[src/rtl/reg_dump_pkg.sv]
// ============================================================================
// Module   : reg_dump_pkg
// Brief    : Shared types and constants for the MIPS state-dump unit.
// Revision : 1.0
// ============================================================================
`default_nettype none

package reg_dump_pkg;

  typedef enum logic [2:0] {
    IDLE = 3'd0,
    HALT = 3'd1,
    HDR  = 3'd2,
    SEND = 3'd3,
    LOAD = 3'd4,
    SUM  = 3'd5,
    DONE = 3'd6
  } state_t;

  localparam logic [7:0] DUMP_HDR       = 8'hA5;
  localparam int         FRAME_BYTES    = 134;
  localparam int         DUMP_DATA_W    = 32;
  localparam int         BYTES_PER_WORD = DUMP_DATA_W / 8;

  function automatic int bytes_per_word(input int width);
    return width / 8;
  endfunction

endpackage

`default_nettype wire

[src/rtl/reg_dump_if.sv]
// ============================================================================
// Module   : reg_dump_if
// Brief    : Byte stream valid/ready channel carrying the dump frame.
// Revision : 1.0
// ============================================================================
`default_nettype none

interface reg_dump_if;

  logic [7:0] tx_data;
  logic       tx_valid;
  logic       tx_ready;

  modport master (output tx_data, output tx_valid, input tx_ready);
  modport slave  (input tx_data, input tx_valid, output tx_ready);

endinterface

`default_nettype wire

[src/rtl/reg_dump_word_ser.sv]
// ============================================================================
// Module   : word_ser
// Brief    : Word-to-byte shift serializer, most significant byte first.
// Revision : 1.0
// ============================================================================
`default_nettype none

module word_ser
  import reg_dump_pkg::*;
#(
  parameter int DATA_W = 32
) (
  input  wire logic              clk,
  input  wire logic              rst_n,
  input  wire logic              load,
  input  wire logic [DATA_W-1:0] load_data,
  input  wire logic              shift,
  output logic      [7:0]        byte_out,
  output logic                   last
);

  localparam int c_bpw   = bytes_per_word(DATA_W);
  localparam int c_cnt_w = (c_bpw > 1) ? $clog2(c_bpw) : 1;

  logic [DATA_W-1:0]  r_sreg;
  logic [c_cnt_w-1:0] r_cnt;

  always_ff @(posedge clk or negedge rst_n) begin
    if (!rst_n) begin
      r_sreg <= '0;
      r_cnt  <= '0;
    end else if (load) begin
      r_sreg <= load_data;
      r_cnt  <= '0;
    end else if (shift) begin
      r_sreg <= r_sreg << 8;
      r_cnt  <= r_cnt + c_cnt_w'(1);
    end
  end

  assign byte_out = r_sreg[DATA_W-1 -: 8];
  assign last     = (r_cnt == c_cnt_w'(c_bpw - 1));

endmodule

`default_nettype wire

[src/rtl/reg_dump.sv]
// ============================================================================
// Module   : reg_dump
// Brief    : Halts the CPU and streams header, PC, register file and checksum.
// Revision : 1.0
// ============================================================================
`default_nettype none

module reg_dump
  import reg_dump_pkg::*;
#(
  parameter int NUM_REGS = 32,
  parameter int DATA_W   = 32
) (
  input  wire logic              clk,
  input  wire logic              rst_n,
  input  wire logic              start,
  output logic                   busy,
  output logic                   halt_req,
  input  wire logic [DATA_W-1:0] pc_in,
  output logic      [4:0]        rf_addr,
  input  wire logic [DATA_W-1:0] rf_data,
  reg_dump_if.master             tx,
  output logic                   done
);

  localparam int c_idx_w = $clog2(NUM_REGS + 1);

  state_t              r_state;
  state_t              w_state_nxt;
  logic [4:0]          r_rf_addr;
  logic [c_idx_w-1:0]  r_words;
  logic [7:0]          r_csum;

  logic                w_hs;
  logic                w_ser_load;
  logic [DATA_W-1:0]   w_ser_data;
  logic                w_ser_shift;
  logic [7:0]          w_ser_byte;
  logic                w_ser_last;
  logic                w_regs_left;

  // tx_valid is decoded from state only, so the handshake never loops back.
  assign w_hs        = tx.tx_valid && tx.tx_ready;
  assign w_regs_left = (r_words < c_idx_w'(NUM_REGS));
  assign w_ser_load  = (r_state == HALT) || (r_state == LOAD);
  assign w_ser_data  = (r_state == HALT) ? pc_in : rf_data;
  assign w_ser_shift = (r_state == SEND) && w_hs;

  word_ser #(
    .DATA_W    (DATA_W)
  ) u_word_ser (
    .clk       (clk),
    .rst_n     (rst_n),
    .load      (w_ser_load),
    .load_data (w_ser_data),
    .shift     (w_ser_shift),
    .byte_out  (w_ser_byte),
    .last      (w_ser_last)
  );

  always_ff @(posedge clk or negedge rst_n) begin
    if (!rst_n) begin
      r_state <= IDLE;
    end else begin
      r_state <= w_state_nxt;
    end
  end

  always_comb begin
    w_state_nxt = r_state;
    case (r_state)
      IDLE: if (start) w_state_nxt = HALT;
      HALT: w_state_nxt = HDR;
      HDR:  if (w_hs) w_state_nxt = SEND;
      SEND: if (w_hs && w_ser_last) w_state_nxt = w_regs_left ? LOAD : SUM;
      LOAD: w_state_nxt = SEND;
      SUM:  if (w_hs) w_state_nxt = DONE;
      DONE: w_state_nxt = IDLE;
      default: w_state_nxt = IDLE;
    endcase
  end

  always_comb begin
    busy        = 1'b0;
    halt_req    = 1'b0;
    tx.tx_valid = 1'b0;
    tx.tx_data  = 8'h00;
    done        = 1'b0;
    if (r_state != IDLE) begin
      busy     = 1'b1;
      halt_req = 1'b1;
    end
    case (r_state)
      HDR: begin
        tx.tx_valid = 1'b1;
        tx.tx_data  = DUMP_HDR;
      end
      SEND: begin
        tx.tx_valid = 1'b1;
        tx.tx_data  = w_ser_byte;
      end
      SUM: begin
        tx.tx_valid = 1'b1;
        tx.tx_data  = r_csum;
      end
      DONE: done = 1'b1;
      default: ;
    endcase
  end

  // Read address saturates at the last register and is rewound on the next dump.
  always_ff @(posedge clk or negedge rst_n) begin
    if (!rst_n) begin
      r_rf_addr <= '0;
      r_words   <= '0;
      r_csum    <= '0;
    end else begin
      case (r_state)
        HALT: begin
          r_rf_addr <= '0;
          r_words   <= '0;
          r_csum    <= '0;
        end
        SEND: if (w_hs) r_csum <= r_csum ^ w_ser_byte;
        LOAD: begin
          r_words <= r_words + c_idx_w'(1);
          if (r_rf_addr != 5'(NUM_REGS - 1)) r_rf_addr <= r_rf_addr + 5'd1;
        end
        default: ;
      endcase
    end
  end

  assign rf_addr = r_rf_addr;

endmodule

`default_nettype wire
[src/flat_wrapper.sv]
// flat-port wrapper written by rule: the top's interface ports become plain ports
module reg_dump_flat import reg_dump_pkg::*;
#(
  parameter int NUM_REGS = 32,
  parameter int DATA_W   = 32
)
  (clk, rst_n, start, busy, halt_req, pc_in, rf_addr, rf_data, done, tx_tx_data, tx_tx_valid, tx_tx_ready);
  reg_dump_if tx_i ();
  input  wire logic clk;
  input  wire logic rst_n;
  input  wire logic start;
  output logic busy;
  output logic halt_req;
  input  wire logic [DATA_W-1:0] pc_in;
  output logic      [4:0] rf_addr;
  input  wire logic [DATA_W-1:0] rf_data;
  output logic done;
  output wire logic [$bits(tx_i.tx_data)-1:0] tx_tx_data;
  output wire logic [$bits(tx_i.tx_valid)-1:0] tx_tx_valid;
  input wire logic [$bits(tx_i.tx_ready)-1:0] tx_tx_ready;
  assign tx_tx_data = tx_i.tx_data;
  assign tx_tx_valid = tx_i.tx_valid;
  assign tx_i.tx_ready = tx_tx_ready;
  reg_dump #(.NUM_REGS(NUM_REGS), .DATA_W(DATA_W)) u_core (.clk(clk), .rst_n(rst_n), .start(start), .busy(busy), .halt_req(halt_req), .pc_in(pc_in), .rf_addr(rf_addr), .rf_data(rf_data), .tx(tx_i), .done(done));
endmodule
[config.mk]
export PLATFORM = ihp-sg13g2
export DESIGN_NAME = reg_dump_flat
export DESIGN_NICKNAME = d
export VERILOG_FILES = /design/src/rtl/reg_dump_pkg.sv /design/src/rtl/reg_dump_if.sv /design/src/rtl/reg_dump_word_ser.sv /design/src/rtl/reg_dump.sv /design/src/flat_wrapper.sv
export SDC_FILE = /design/constraint.sdc
export NUM_CORES = 1
export LEC_CHECK = 0
export BUFFER_PORTS_ARGS = -buffer_cell sg13g2_buf_2
export CAP_MARGIN = 5
export CORE_ASPECT_RATIO = 0.8
export CORE_MARGIN = 24
export CORE_UTILIZATION = 50
export DETAILED_ROUTE_END_ITERATION = 10
export PLACE_DENSITY_LB_ADDON = 0.3
export REMOVE_ABC_BUFFERS = 1
export SLEW_MARGIN = 20
export SYNTH_ARGS = -nofsm -noshare
export SYNTH_HDL_FRONTEND = slang
export SYNTH_SLANG_ARGS = --single-unit
[constraint.sdc]
create_clock -name clk -period 3 [get_ports clk]
set_clock_uncertainty 0.2 [all_clocks]
set_input_delay 0.75 -clock clk [delete_from_list [all_inputs] [get_ports clk]]
set_output_delay 0.75 -clock clk [all_outputs]
set_load 0.02 [all_outputs]
# After elaboration in Yosys (flattened, before gate mapping)
# Cells that the tools add are included.
# totals
reg_bits	56
inputBits	68
out_inout_bits	17
wordCells	58
# op_classes
add_sub_neg	3
magnitude_cmp	1
eq_ne	14
mux	20
n_bitwise	1
n_reduce_logical	13
# op_table
cell	count
32-bit two-way mux	3
8-bit one-hot mux with 3 select lines	1
3-bit one-hot mux with 6 select lines	1
8-bit one-hot mux with 2 select lines	1
3-bit two-way mux	4
6-bit one-hot mux with 2 select lines	1
5-bit one-hot mux with 2 select lines	1
3-bit == test, second input constant	3
8-bit two-way mux	1
8-bit XOR	1
6-bit by 1-bit adder with 6-bit output, second input constant	1
3-bit by 2-bit == test with 1-bit output, second input constant	2
6-bit < comparator, second input constant	1
2-bit by 1-bit != test with 1-bit output, second input constant	3
2-bit != test, second input constant	3
2-bit nonzero test	3
5-bit by 1-bit adder with 5-bit output, second input constant	1
5-bit two-way mux	1
5-bit != test, second input constant	1
1-bit two-way mux	4
2-bit two-way mux	2
2-bit AND reduction	2
4-bit AND reduction	1
3-bit by 1-bit == test with 1-bit output, second input constant	1
other kinds (7)	9

# Logic depth before layout (Yosys ltp)
# Gate-level depths: netlist (run 1).
# depth
depth_word	7
ltp_mapped	7
depth_no_buf	4

# Modules after synthesis
# A second synthesis (run 1) with hierarchy kept.
# unflattened
hier_cells	384
area_unflattened_um2	6234.0
# by_module_without_submodules
module	n_inst	cells_per_inst	area_per_inst_um2	seq_area_each_um2
reg_dump	1	202	3142.3	1077.8
word_ser	1	182	3091.7	1665.6

# Worst setup path after synthesis (run 1)
# Ideal clock, no wire load.
# synth_path
path_kind	reg-to-output
from	reg u_core.r_state[1]
to	out tx_tx_data[1]
t_arrival_ns	0.791
t_required_ns	2.050
slack_ns	1.259
path_stages_with_launch	7
n_path_buf	2
cell_sequence	dfrbpq_1 buf_4 buf_2 inv_1 nor2_1 a22oi_1 nor2_1
# synth_between
elab_chain_cells	2
elab_cells_between_ends	4
classes_between	eq/ne: 3; mux: 1
# synth_rtl
item	line_no	rtl
start, declared	reg_dump.sv:28	state_t r_state;
start signal, assigned	reg_dump.sv:65	r_state <= w_state_nxt;
3-bit == test / 3-bit by 2-bit == test with 1-bit output (equally long branches)	reg_dump.sv:93	case (r_state)
8-bit one-hot mux with 3 select lines *	reg_dump.sv:93	
end, declared	flat_wrapper.sv:18	output wire logic [$bits(tx_i.tx_data)-1:0] tx_tx_data;
# Mark *: on every way between the ends. The rest lies on a longest branch, timed or not.

# Worst setup path in the final report (run 1)
# layout_path
from	reg u_core.r_state[0]
to	out tx_tx_data[0]
# The elaborated chain is that of the path after synthesis.

==> metrics.csv, run 1 <==
stage,metric,value,unit
timing,setup-tns-final,0,ns
pwr,p_comb_share,35.3,%
timing,max_freq,443,MHz
layout,final_cell_mix,"84 x buf_2, 56 x dfrbpq_1, 43 x o21ai_1, 43 x buf_1, 39 x a22oi_1",
timing,rsz0062_at_grt,false,
timing,fin_crit_sh,75.3,%
clock_tree,clk_latency,0.23,ns
die,die_h,145,um
timing,setup_viol,0,
layout,syn_to_final_growth,14.7,%
clock_tree,cts_max_level,3,
clock_tree,cts_max_path_buffers,2,
pwr,p_sw,0.824,mW
worst_setup_path,crit_type,register to output pin,
run_status,status,"finished, final reports clean",
die,start_util,53.5,%
synthesis,syn_area,5850,um^2
die,ioPinCount,85,
synthesis,seq_area_frac_synth,46.9,%
clock_tree,tritoncts,done,
die,die_x,169,um
worst_setup_path,critPathArrivalTime,1.31,ns
die,tap_cells,0,
clock_tree,cts_sinks,56,
die,die-area,24500,um^2
worst_setup_path,crit_family,buffers and inverters,
layout,diodes,0,
global_routing,grt_max_degree,9,
die,rows,24,
routing,num_vias,2920,
worst_setup_path,critPathBufInv,4,
worst_setup_path,critPathMaxStageDelay,0.23,ns
pwr,finalPower,2.76,mW
routing,routedWlPerCell,27.3,um
place,gp_congestion,0.565,
timing,max_slew.worst_pin.slew,0.379,ns
worst_setup_path,r2r-start,u_core.r_state[0]$_DFFE_PN0P_,
timing,fanout_violations,0,
timing,relSlewSlack,84.9,%
pwr,switching_share,29.9,%
worst_setup_path,critPathMostFrequentCell,buf_1,
timing,holdWs,0.0850,ns
clock_tree,clk_pin_slew,0.05,ns
worst_setup_path,cp-start-kind,register,
timing,drv_slew,0,
routing,drc,0,
timing,setup_ws,0.741,ns
synthesis,syn_inst,365,
timing,min_period,2.26,ns
global_routing,antenna_found_initial,0,
global_routing,grt_first_pass_wirelength,19.9,mm
synthesis,syn_area_per_cell,16.0,um^2
worst_hold_path,worstHoldStart,u_core.u_word_ser.r_sreg[1]$_DFFE_PN0P_,
global_routing,grt_use_total,7.08,%
worst_hold_path,hold_class,register to register,
clock_tree,cts_made_buffers,9,
clock_tree,clockRootBuffer,buf_4,
routing,drt_iter0_drc,179,
layout,layout_commonest_cell,buf_2,
layout,final_util,61.4,%
synthesis,yosysUniqueCellTypes,34,
worst_setup_path,endpoint_kind,output pin,
clock_tree,postCtsSetupBuffers,0,
pwr,p_leak,298,nW
die,core_area,10900,um^2
pwr,peakVddDrop,6.24,mV
synthesis,synth.yosys.warnings,1,
synthesis,synthFlopType,dfrbpq_1,
layout,nets,543,
clock_tree,hold_buffers,0,
routing,ant_nets,0,
worst_setup_path,crit_chain,buf_1 > buf_1 > inv_8 > nor2_1 > a21o_1 > buf_2,
timing,hold_violations,0,
global_routing,grt_overflow,0,
worst_setup_path,crit_required,2.05,ns
pwr,pwr-share-seq,55.2,%
routing,drt_pass1_iterations,4,
routing,wl,12.9,mm
clock_tree,ctsResizeCount,0,
worst_setup_path,cp_slowest_cell,dfrbpq_1,
pwr,internal_power,1.93,mW
job,maxCapViolCount,0,
synthesis,synth_seq_cells,56,
routing,vias_per_cell,6.17,
place,place_ws,0.996,ns
pwr,cellPowerDensity,411,nW/um^2
worst_setup_path,crit_fanout,7,
global_routing,first_global_vias,3111,
worst_setup_path,cp-startpoint,u_core.r_state[0]$_DFFE_PN0P_,
pwr,clkPwrFrac,9.5,%
place,hpwl,10.5,mm
place,port_buffers,84,
layout,drive_above_1_share,21.4,%
final timing paths:
path | endpoint | slack, ns | cells after the start
max in group asynchronous | u_core.r_csum[3]$_DFFE_PN0P_ | 1.37 | 4
hold / removal | u_core.u_word_ser.r_sreg[9]$_DFFE_PN0P_ | 0.08 | 2
setup / recovery | tx_tx_data[0] | 0.74 | 6
min in group asynchronous | u_core.u_word_ser.r_sreg[2]$_DFFE_PN0P_ | 0.50 | 1
setup reg to reg | u_core.u_word_ser.r_sreg[23]$_DFFE_PN0P_ | 1.04 | 9
hold reg to reg | u_core.u_word_ser.r_sreg[9]$_DFFE_PN0P_ | 0.08 | 2
power groups by stage:
stage	Sequential [mW]	Clock [mW]	Combinational, mW
after floorplan	1.54	0	0.612
after global placement	1.53	0	0.947
after detailed placement	1.54	0	0.973
after CTS	1.52	0.269	0.979
after global routing	1.54	0.296	1.09
final	1.52	0.261	0.973
through the flow:
stage / cell area [um^2] / cells
3_3_place_gp: 6580 / 464
3_5_place_dp: 6580 / 464
2_1_floorplan: 5500 / 337
5_1_grt: 6710 / 473
4_1_cts: 6710 / 473
6_report: 6710 / 473
metal layers:
| layer | vias up | global-route usage, % | wire, um |
|---|---|---|---|
| Metal2 | 1331 | 16.4 | 6280 |
| Metal1 | 1525 | - | - |
| Metal3 | 64 | 12.3 | 6250 |
| Metal4 | 0 | 0 | 380 |
| Metal5 | - | 0 | 0 |
cell type report:
class                           instances  area, um^2
Inverter                               26         154
Sequential cell                        56        2740
Fill cell                             584        4220
Timing Repair Buffer                  127        1070
Clock buffer                            9         131
Multi-Input combinational cell        255        2610
worst min-delay path: stages, from the launching register on:
cell,delay (ns)
dfrbpq_1,0.18
nand2_1,0.03
a22oi_1,0.04
cell families after synthesis:
kind of cell,Yosys count,share of synthesized area [%]
AOI/OAI and AO/OA,112,19.6
xor gates and xnor gates,12,2.98
muxes,11,3.41
DFF,56,46.9
buffers and inverters,54,8.56
and+or+nand+nor,120,18.6
flip-flops by register name (all words and copies together) (netlist names):
signal                    count
u_core.u_word_ser.r_cnt       2
u_core.rf_addr                5
u_core.u_word_ser.r_sreg     32
u_core.r_state                3
u_core.r_csum                 8
u_core.r_words                6
cells in the mapped netlist, types with 2 or more instances:
cell | n | area [um^2]
nand2_1 | 21 | 152
and3_1 | 9 | 114
dfrbpq_1 | 56 | 2740
nor2b_2 | 3 | 38.1
buf_8 | 2 | 47.2
buf_4 | 8 | 116
or2_1 | 13 | 118
buf_2 | 8 | 72.6
and4_1 | 2 | 29.0
buf_1 | 9 | 65.3
o21ai_1 | 43 | 390
nand2b_1 | 10 | 90.7
a21oi_1 | 14 | 127
xnor2_1 | 2 | 29.0
nand3_1 | 11 | 99.8
inv_1 | 25 | 136
a21o_1 | 16 | 203
nor2_1 | 32 | 232
and2_1 | 4 | 36.3
xor2_1 | 10 | 145
mux2_1 | 11 | 200
nand4_1 | 2 | 21.8
a22oi_1 | 39 | 423
nor3_1 | 5 | 45.4
No activity file was read; power rests on OpenSTA's default activity.
==> inputs of run 2 (changes only) <==
==> constraint.sdc (replaced) <==
create_clock -name clk -period 2.1 [get_ports clk]
set_clock_uncertainty 0.2 [all_clocks]
set_input_delay 0.525 -clock clk [delete_from_list [all_inputs] [get_ports clk]]
set_output_delay 0.525 -clock clk [all_outputs]
set_load 0.02 [all_outputs]
==> metrics.csv, run 2 (same netlist as run 1, synthesis figures left out) <==
stage,metric,value,unit
die,die_h,145,um
layout,drive_above_1_share,22.7,%
global_routing,antenna_found_initial,0,
layout,diodes,0,
timing,setup_ws,0.163,ns
layout,top_register,u_core.u_word_ser.r_sreg,
pwr,finalPower,3.97,mW
place,port_buffers,84,
worst_setup_path,reg2reg_depth,7,
timing,max_slew.worst_pin.slew,0.306,ns
worst_setup_path,cp-startpoint,u_core.r_state[1]$_DFFE_PN0P_,
worst_setup_path,r2r-end,u_core.u_word_ser.r_sreg[4]$_DFFE_PN0P_,
layout,nFillCells,560,
clock_tree,hold_buffers,0,
routing,wl,12.9,mm
timing,rsz0062_at_grt,false,
pwr,peakVddDrop,8.37,mV
die,die_x,169,um
worst_setup_path,critPathMaxStageDelay,0.26,ns
timing,hold_violations,0,
clock_tree,tritoncts,done,
place,gp_congestion,0.563,
routing,routedWlPerCell,27.2,um
timing,fanout_violations,0,
clock_tree,cts_max_path_buffers,2,
clock_tree,clockRootBuffer,buf_4,
global_routing,grt_use_metal2,16.7,%
layout,syn_to_final_growth,15.2,%
layout,largest_registers,"u_core.u_word_ser.r_sreg (32), u_core.r_csum (8), u_core.r_words (6)",
routing,num_vias,2904,
routing,drt_iter0_drc,190,
place,hpwl,10.6,mm
clock_tree,cts_max_level,3,
worst_setup_path,cp-start-kind,register,
worst_hold_path,hold_end,u_core.u_word_ser.r_sreg[16]$_DFFE_PN0P_,
layout,largest_reg_flops,32,
layout,stdcell_area,6740,um^2
pwr,p_leak,301,nW
global_routing,grtUsagemetal3,12.1,%
timing,setup-tns-final,0,ns
global_routing,grt_first_pass_wirelength,19.9,mm
worst_setup_path,crit_chain,buf_2 > nand2b_1 > a21oi_1 > a21o_1 > buf_2,
clock_tree,postCtsSetupBuffers,0,
worst_setup_path,crit_family,flip-flops,
clock_tree,cts_made_buffers,9,
job,maxCapViolCount,0,
clock_tree,clk_pin_slew,0.05,ns
global_routing,first_global_vias,3017,
layout,nets,545,
worst_setup_path,crit_fanout,8,
layout,layout_commonest_cell,buf_2,
routing,vias_per_cell,6.11,
die,core_area,10900,um^2
place,place_ws,0.373,ns
global_routing,grt_overflow,0,
place,dpl_cell_area,6600,um^2
global_routing,grt_use_total,7.09,%
routing,drc,0,
timing,min_period,1.94,ns
worst_setup_path,critPathMostFrequentCell,buf_2,
pwr,cellPowerDensity,589,nW/um^2
die,start_util,53.5,%
global_routing,grt_max_degree,9,
worst_setup_path,crit_required,1.37,ns
worst_setup_path,cp.depth,5,
timing,fin_crit_sh,92.3,%
place,dp_cells,466,
die,die-area,24500,um^2
worst_setup_path,critPathBufInv,2,
worst_hold_path,min_delay_path_depth,2,
worst_setup_path,critPathArrivalTime,1.21,ns
worst_setup_path,endpoint_kind,output pin,
routing,ant_nets,0,
run_status,status,"finished, final reports clean",
die,tap_cells,0,
die,rows,24,
die,ioPinCount,85,
worst_setup_path,cp_slowest_cell,dfrbpq_1,
worst_hold_path,worstHoldStart,u_core.u_word_ser.r_sreg[16]$_DFFE_PN0P_,
worst_hold_path,hold_class,register to register,
layout,final_cell_mix,"90 x buf_2, 56 x dfrbpq_1, 43 x o21ai_1",
timing,setup_viol,0,
global_routing,grt_util_metal4,0,%
worst_setup_path,crit_type,register to output pin,
worst_setup_path,r2r-start,u_core.r_state[2]$_DFFE_PN0P_,
clock_tree,cts_sinks,56,
timing,max_freq,516,MHz
timing,relSlewSlack,87.8,%
routing,drt_pass1_iterations,4,
clock_tree,ctsResizeCount,0,
clock_tree,clk_latency,0.24,ns
timing,drv_slew,0,
worst_setup_path,rrSetupSlack,0.41,ns
global_routing,grt.busiest_layer,Metal2,
layout,stdcell_count,475,
==> run 2: cell count changes in the layout (fill, tap and decap cells not counted), sizes merged <==
cell / change
buf: +2
==> run 2: how the worst max path moves through the flow <==
stage / to / slack, ns
finish: tx_tx_data[0] / 0.16
global route: tx_tx_data[5] / 0.05
CTS: tx_tx_data[5] / 0.1
detailed placement: tx_tx_data[5] / 0.37
global placement: u_core.u_word_ser.r_sreg[13]$_DFFE_PN0P_ / 0.43
floorplan: u_core.u_word_ser.r_cnt[1]$_DFFE_PN0P_ / 0.08
==> run 2: stage by stage <==
step | utilization [%] | hold slack, ns
after floorplan | - | 0.0626
after global placement | 60.4 | 0.0745
after detailed placement | 60.4 | 0.0788
after CTS | 61.6 | 0.0932
after global routing | 61.6 | 0.109
final | 61.6 | 0.0912
==> run 2: routing by layer <==
layer   wire [um]  up-vias  part of all wire [%]
Metal1          -     1531                     -
Metal2       6340     1294                    49
Metal3       6160       79                    48
Metal4        438        0                   3.4
Metal5          0        -                     0
==> run 2: area by class of cell <==
cell class | count | area (um^2) | share of cell area, %
Multi-Input combinational cell | 255 | 2610 | 38.7
Sequential cell | 56 | 2740 | 40.7
Timing Repair Buffer | 129 | 1100 | 16.3
Clock buffer | 9 | 131 | 1.94
Inverter | 26 | 154 | 2.29
==> run 2: worst min-delay path, stage by stage, from the launching register on <==
cell and delay, ns:
dfrbpq_1 0.19, nand2_1 0.04, o21ai_1 0.04
==> run 2: power by group <==
group	internal, mW	switching [mW]	total, mW
clock	0.158	0.218	0.376
combinational	0.596	0.797	1.39
sequential	2.01	0.182	2.20
==> inputs of run 3 (changes only) <==
--- a/config.mk
+++ b/config.mk
@@ -7,9 +7,11 @@
 export LEC_CHECK = 0
 export BUFFER_PORTS_ARGS = -buffer_cell sg13g2_buf_2
 export CAP_MARGIN = 5
+export CELL_PAD_IN_SITES_DETAIL_PLACEMENT = 0
+export CELL_PAD_IN_SITES_GLOBAL_PLACEMENT = 1
 export CORE_ASPECT_RATIO = 0.8
 export CORE_MARGIN = 24
-export CORE_UTILIZATION = 50
+export CORE_UTILIZATION = 43
 export DETAILED_ROUTE_END_ITERATION = 10
 export PLACE_DENSITY_LB_ADDON = 0.3
 export REMOVE_ABC_BUFFERS = 1
==> constraint.sdc (replaced) <==
create_clock -name clk -period 2.11 [get_ports clk]
set_clock_uncertainty 0.2 [all_clocks]
set_input_delay 0.5275 -clock clk [delete_from_list [all_inputs] [get_ports clk]]
set_output_delay 0.5275 -clock clk [all_outputs]
set_load 0.02 [all_outputs]
==> metrics.csv, run 3 (same netlist as run 1, synthesis figures left out) <==
stage,metric,value,unit
run_status,status,"finished, final reports clean",
die,ioPinCount,85,
worst_setup_path,cp_slowest_cell,nand2b_1,
pwr,peakVddDrop,7.38,mV
worst_setup_path,crit_family,buffers and inverters,
layout,stdcell_count,481,
clock_tree,ctsResizeCount,0,
layout,top_register,u_core.u_word_ser.r_sreg,
die,die_x,178,um
routing,drt_pass1_iterations,4,
pwr,cellPowerDensity,585,nW/um^2
pwr,p_leak,402,nW
clock_tree,cts_max_level,3,
timing,rsz0062_at_grt,false,
global_routing,antenna_found_initial,0,
worst_setup_path,crit_required,1.38,ns
die,tap_cells,0,
layout,nets,551,
layout,final_util,53.0,%
timing,relSlewSlack,87.4,%
pwr,finalPower,3.96,mW
place,gp_congestion,0.513,
layout,drive_above_1_share,21.4,%
worst_setup_path,endpoint_kind,output pin,
timing,max_freq,518,MHz
routing,drt_iter0_drc,130,
routing,routedWlPerCell,28.0,um
pwr,pwr-share-seq,55.1,%
clock_tree,clk_latency,0.24,ns
clock_tree,clk_pin_slew,0.05,ns
die,die_h,152,um
timing,setup-tns-final,0,ns
worst_setup_path,critPathArrivalTime,1.20,ns
global_routing,grt_first_pass_wirelength,20.6,mm
layout,syn_to_final_growth,15.8,%
worst_setup_path,crit_fanout,8,
clock_tree,postCtsSetupBuffers,0,
layout,largest_registers,"u_core.u_word_ser.r_sreg (32), u_core.r_csum (8), u_core.r_words (6)",
routing,drc,0,
timing,setup_viol,0,
clock_tree,cts_sinks,56,
clock_tree,clockRootBuffer,buf_4,
worst_setup_path,crit_type,register to output pin,
pwr,p_comb_share,35.4,%
timing,drv_slew,0,
die,core_area,12800,um^2
clock_tree,cts_max_path_buffers,2,
worst_setup_path,critPathMaxStageDelay,0.25,ns
timing,fanout_violations,0,
timing,hold_violations,0,
worst_setup_path,cp-start-kind,register,
die,start_util,45.8,%
clock_tree,tritoncts,done,
clock_tree,cts_made_buffers,9,
layout,layout_commonest_cell,buf_2,
timing,min_period,1.93,ns
routing,ant_nets,0,
die,die-area,27200,um^2
layout,diodes,0,
routing,wl,13.5,mm
place,place_ws,0.402,ns
die,rows,26,
place,port_buffers,84,
global_routing,first_global_vias,3217,
worst_hold_path,hold_class,register to register,
routing,num_vias,2901,
place,hpwl,11.1,mm
layout,seq_area,2740,um^2
global_routing,grt_use_total,6.64,%
global_routing,grt_max_degree,9,
pwr,p_sw,1.20,mW
timing,fin_crit_sh,91.5,%
layout,nFillCells,771,
global_routing,grt_overflow,0,
place,dp_cells,472,
worst_setup_path,crit_chain,buf_1 > nand2b_1 > a21oi_1 > a21o_1 > buf_2,
layout,largest_reg_flops,32,
clock_tree,hold_buffers,0,
routing,vias_per_cell,6.03,
job,maxCapViolCount,0,
pwr,switching_share,30.3,%
timing,setup_ws,0.179,ns
pwr,clkPwrFrac,9.5,%
worst_setup_path,critPathBufInv,2,
layout,final_cell_mix,"85 x buf_2, 56 x dfrbpq_1, 49 x buf_1",
pwr,internal_power,2.76,mW
layout,multiInputGateArea,2610,um^2
timing,max_slew.worst_pin.slew,0.317,ns
run 3: cell types whose count changed in the layout (fill, tap and decap cells not counted), sizes merged:
cell / change
buf: +6
run 3: area by class of cell:
cell class | count | share of cell area [%]
Sequential cell | 56 | 40.5
Multi-Input combinational cell | 255 | 38.5
Timing Repair Buffer | 135 | 16.8
Inverter | 26 | 2.28
Clock buffer | 9 | 1.93
run 3: power groups by stage:
stage	Clock, mW	Sequential, mW	Combinational (mW)
floorplan	0	2.19	0.871
global placement	0	2.19	1.37
detailed placement	0	2.20	1.40
CTS	0.381	2.18	1.41
global route	0.417	2.21	1.57
finish	0.377	2.18	1.40
run 3: worst register-to-register path: cells and delay by family, from the launching register on:
family | cells | stage delay, ns
flops | 1 | 0.30
compound gates | 1 | 0.10
buf+inv | 3 | 0.54
simple gates | 3 | 0.48
run 3: routing by layer:
metal	GRT usage [%]	wire length (um)	vias to the layer above
Metal1	-	-	1538
Metal4	0	267	0
Metal5	0	0	-
Metal3	11.7	6430	42
Metal2	15.2	6790	1321
run 3: per-stage QoR:
stage,hold slack (ns),cell area [um^2]
2_1_floorplan,0.0626,5500
3_3_place_gp,0.0753,6640
3_5_place_dp,0.0786,6640
4_1_cts,0.0929,6770
5_1_grt,0.118,6770
6_report,0.0912,6770
run 3: worst paths after layout:
check | start | cells after the start | end | slack (ns)
setup / recovery | u_core.r_state[1]$_DFFE_PN0P_ | 5 | tx_tx_data[5] | 0.18
hold / removal | u_core.u_word_ser.r_sreg[16]$_DFFE_PN0P_ | 2 | u_core.u_word_ser.r_sreg[16]$_DFFE_PN0P_ | 0.09
setup reg to reg | u_core.r_state[0]$_DFFE_PN0P_ | 7 | u_core.u_word_ser.r_sreg[7]$_DFFE_PN0P_ | 0.40
hold reg to reg | u_core.u_word_ser.r_sreg[16]$_DFFE_PN0P_ | 2 | u_core.u_word_ser.r_sreg[16]$_DFFE_PN0P_ | 0.09
max in group asynchronous | rst_n | 3 | u_core.r_words[2]$_DFFE_PN0P_ | 0.94
min in group asynchronous | rst_n | 1 | u_core.u_word_ser.r_sreg[15]$_DFFE_PN0P_ | 0.33
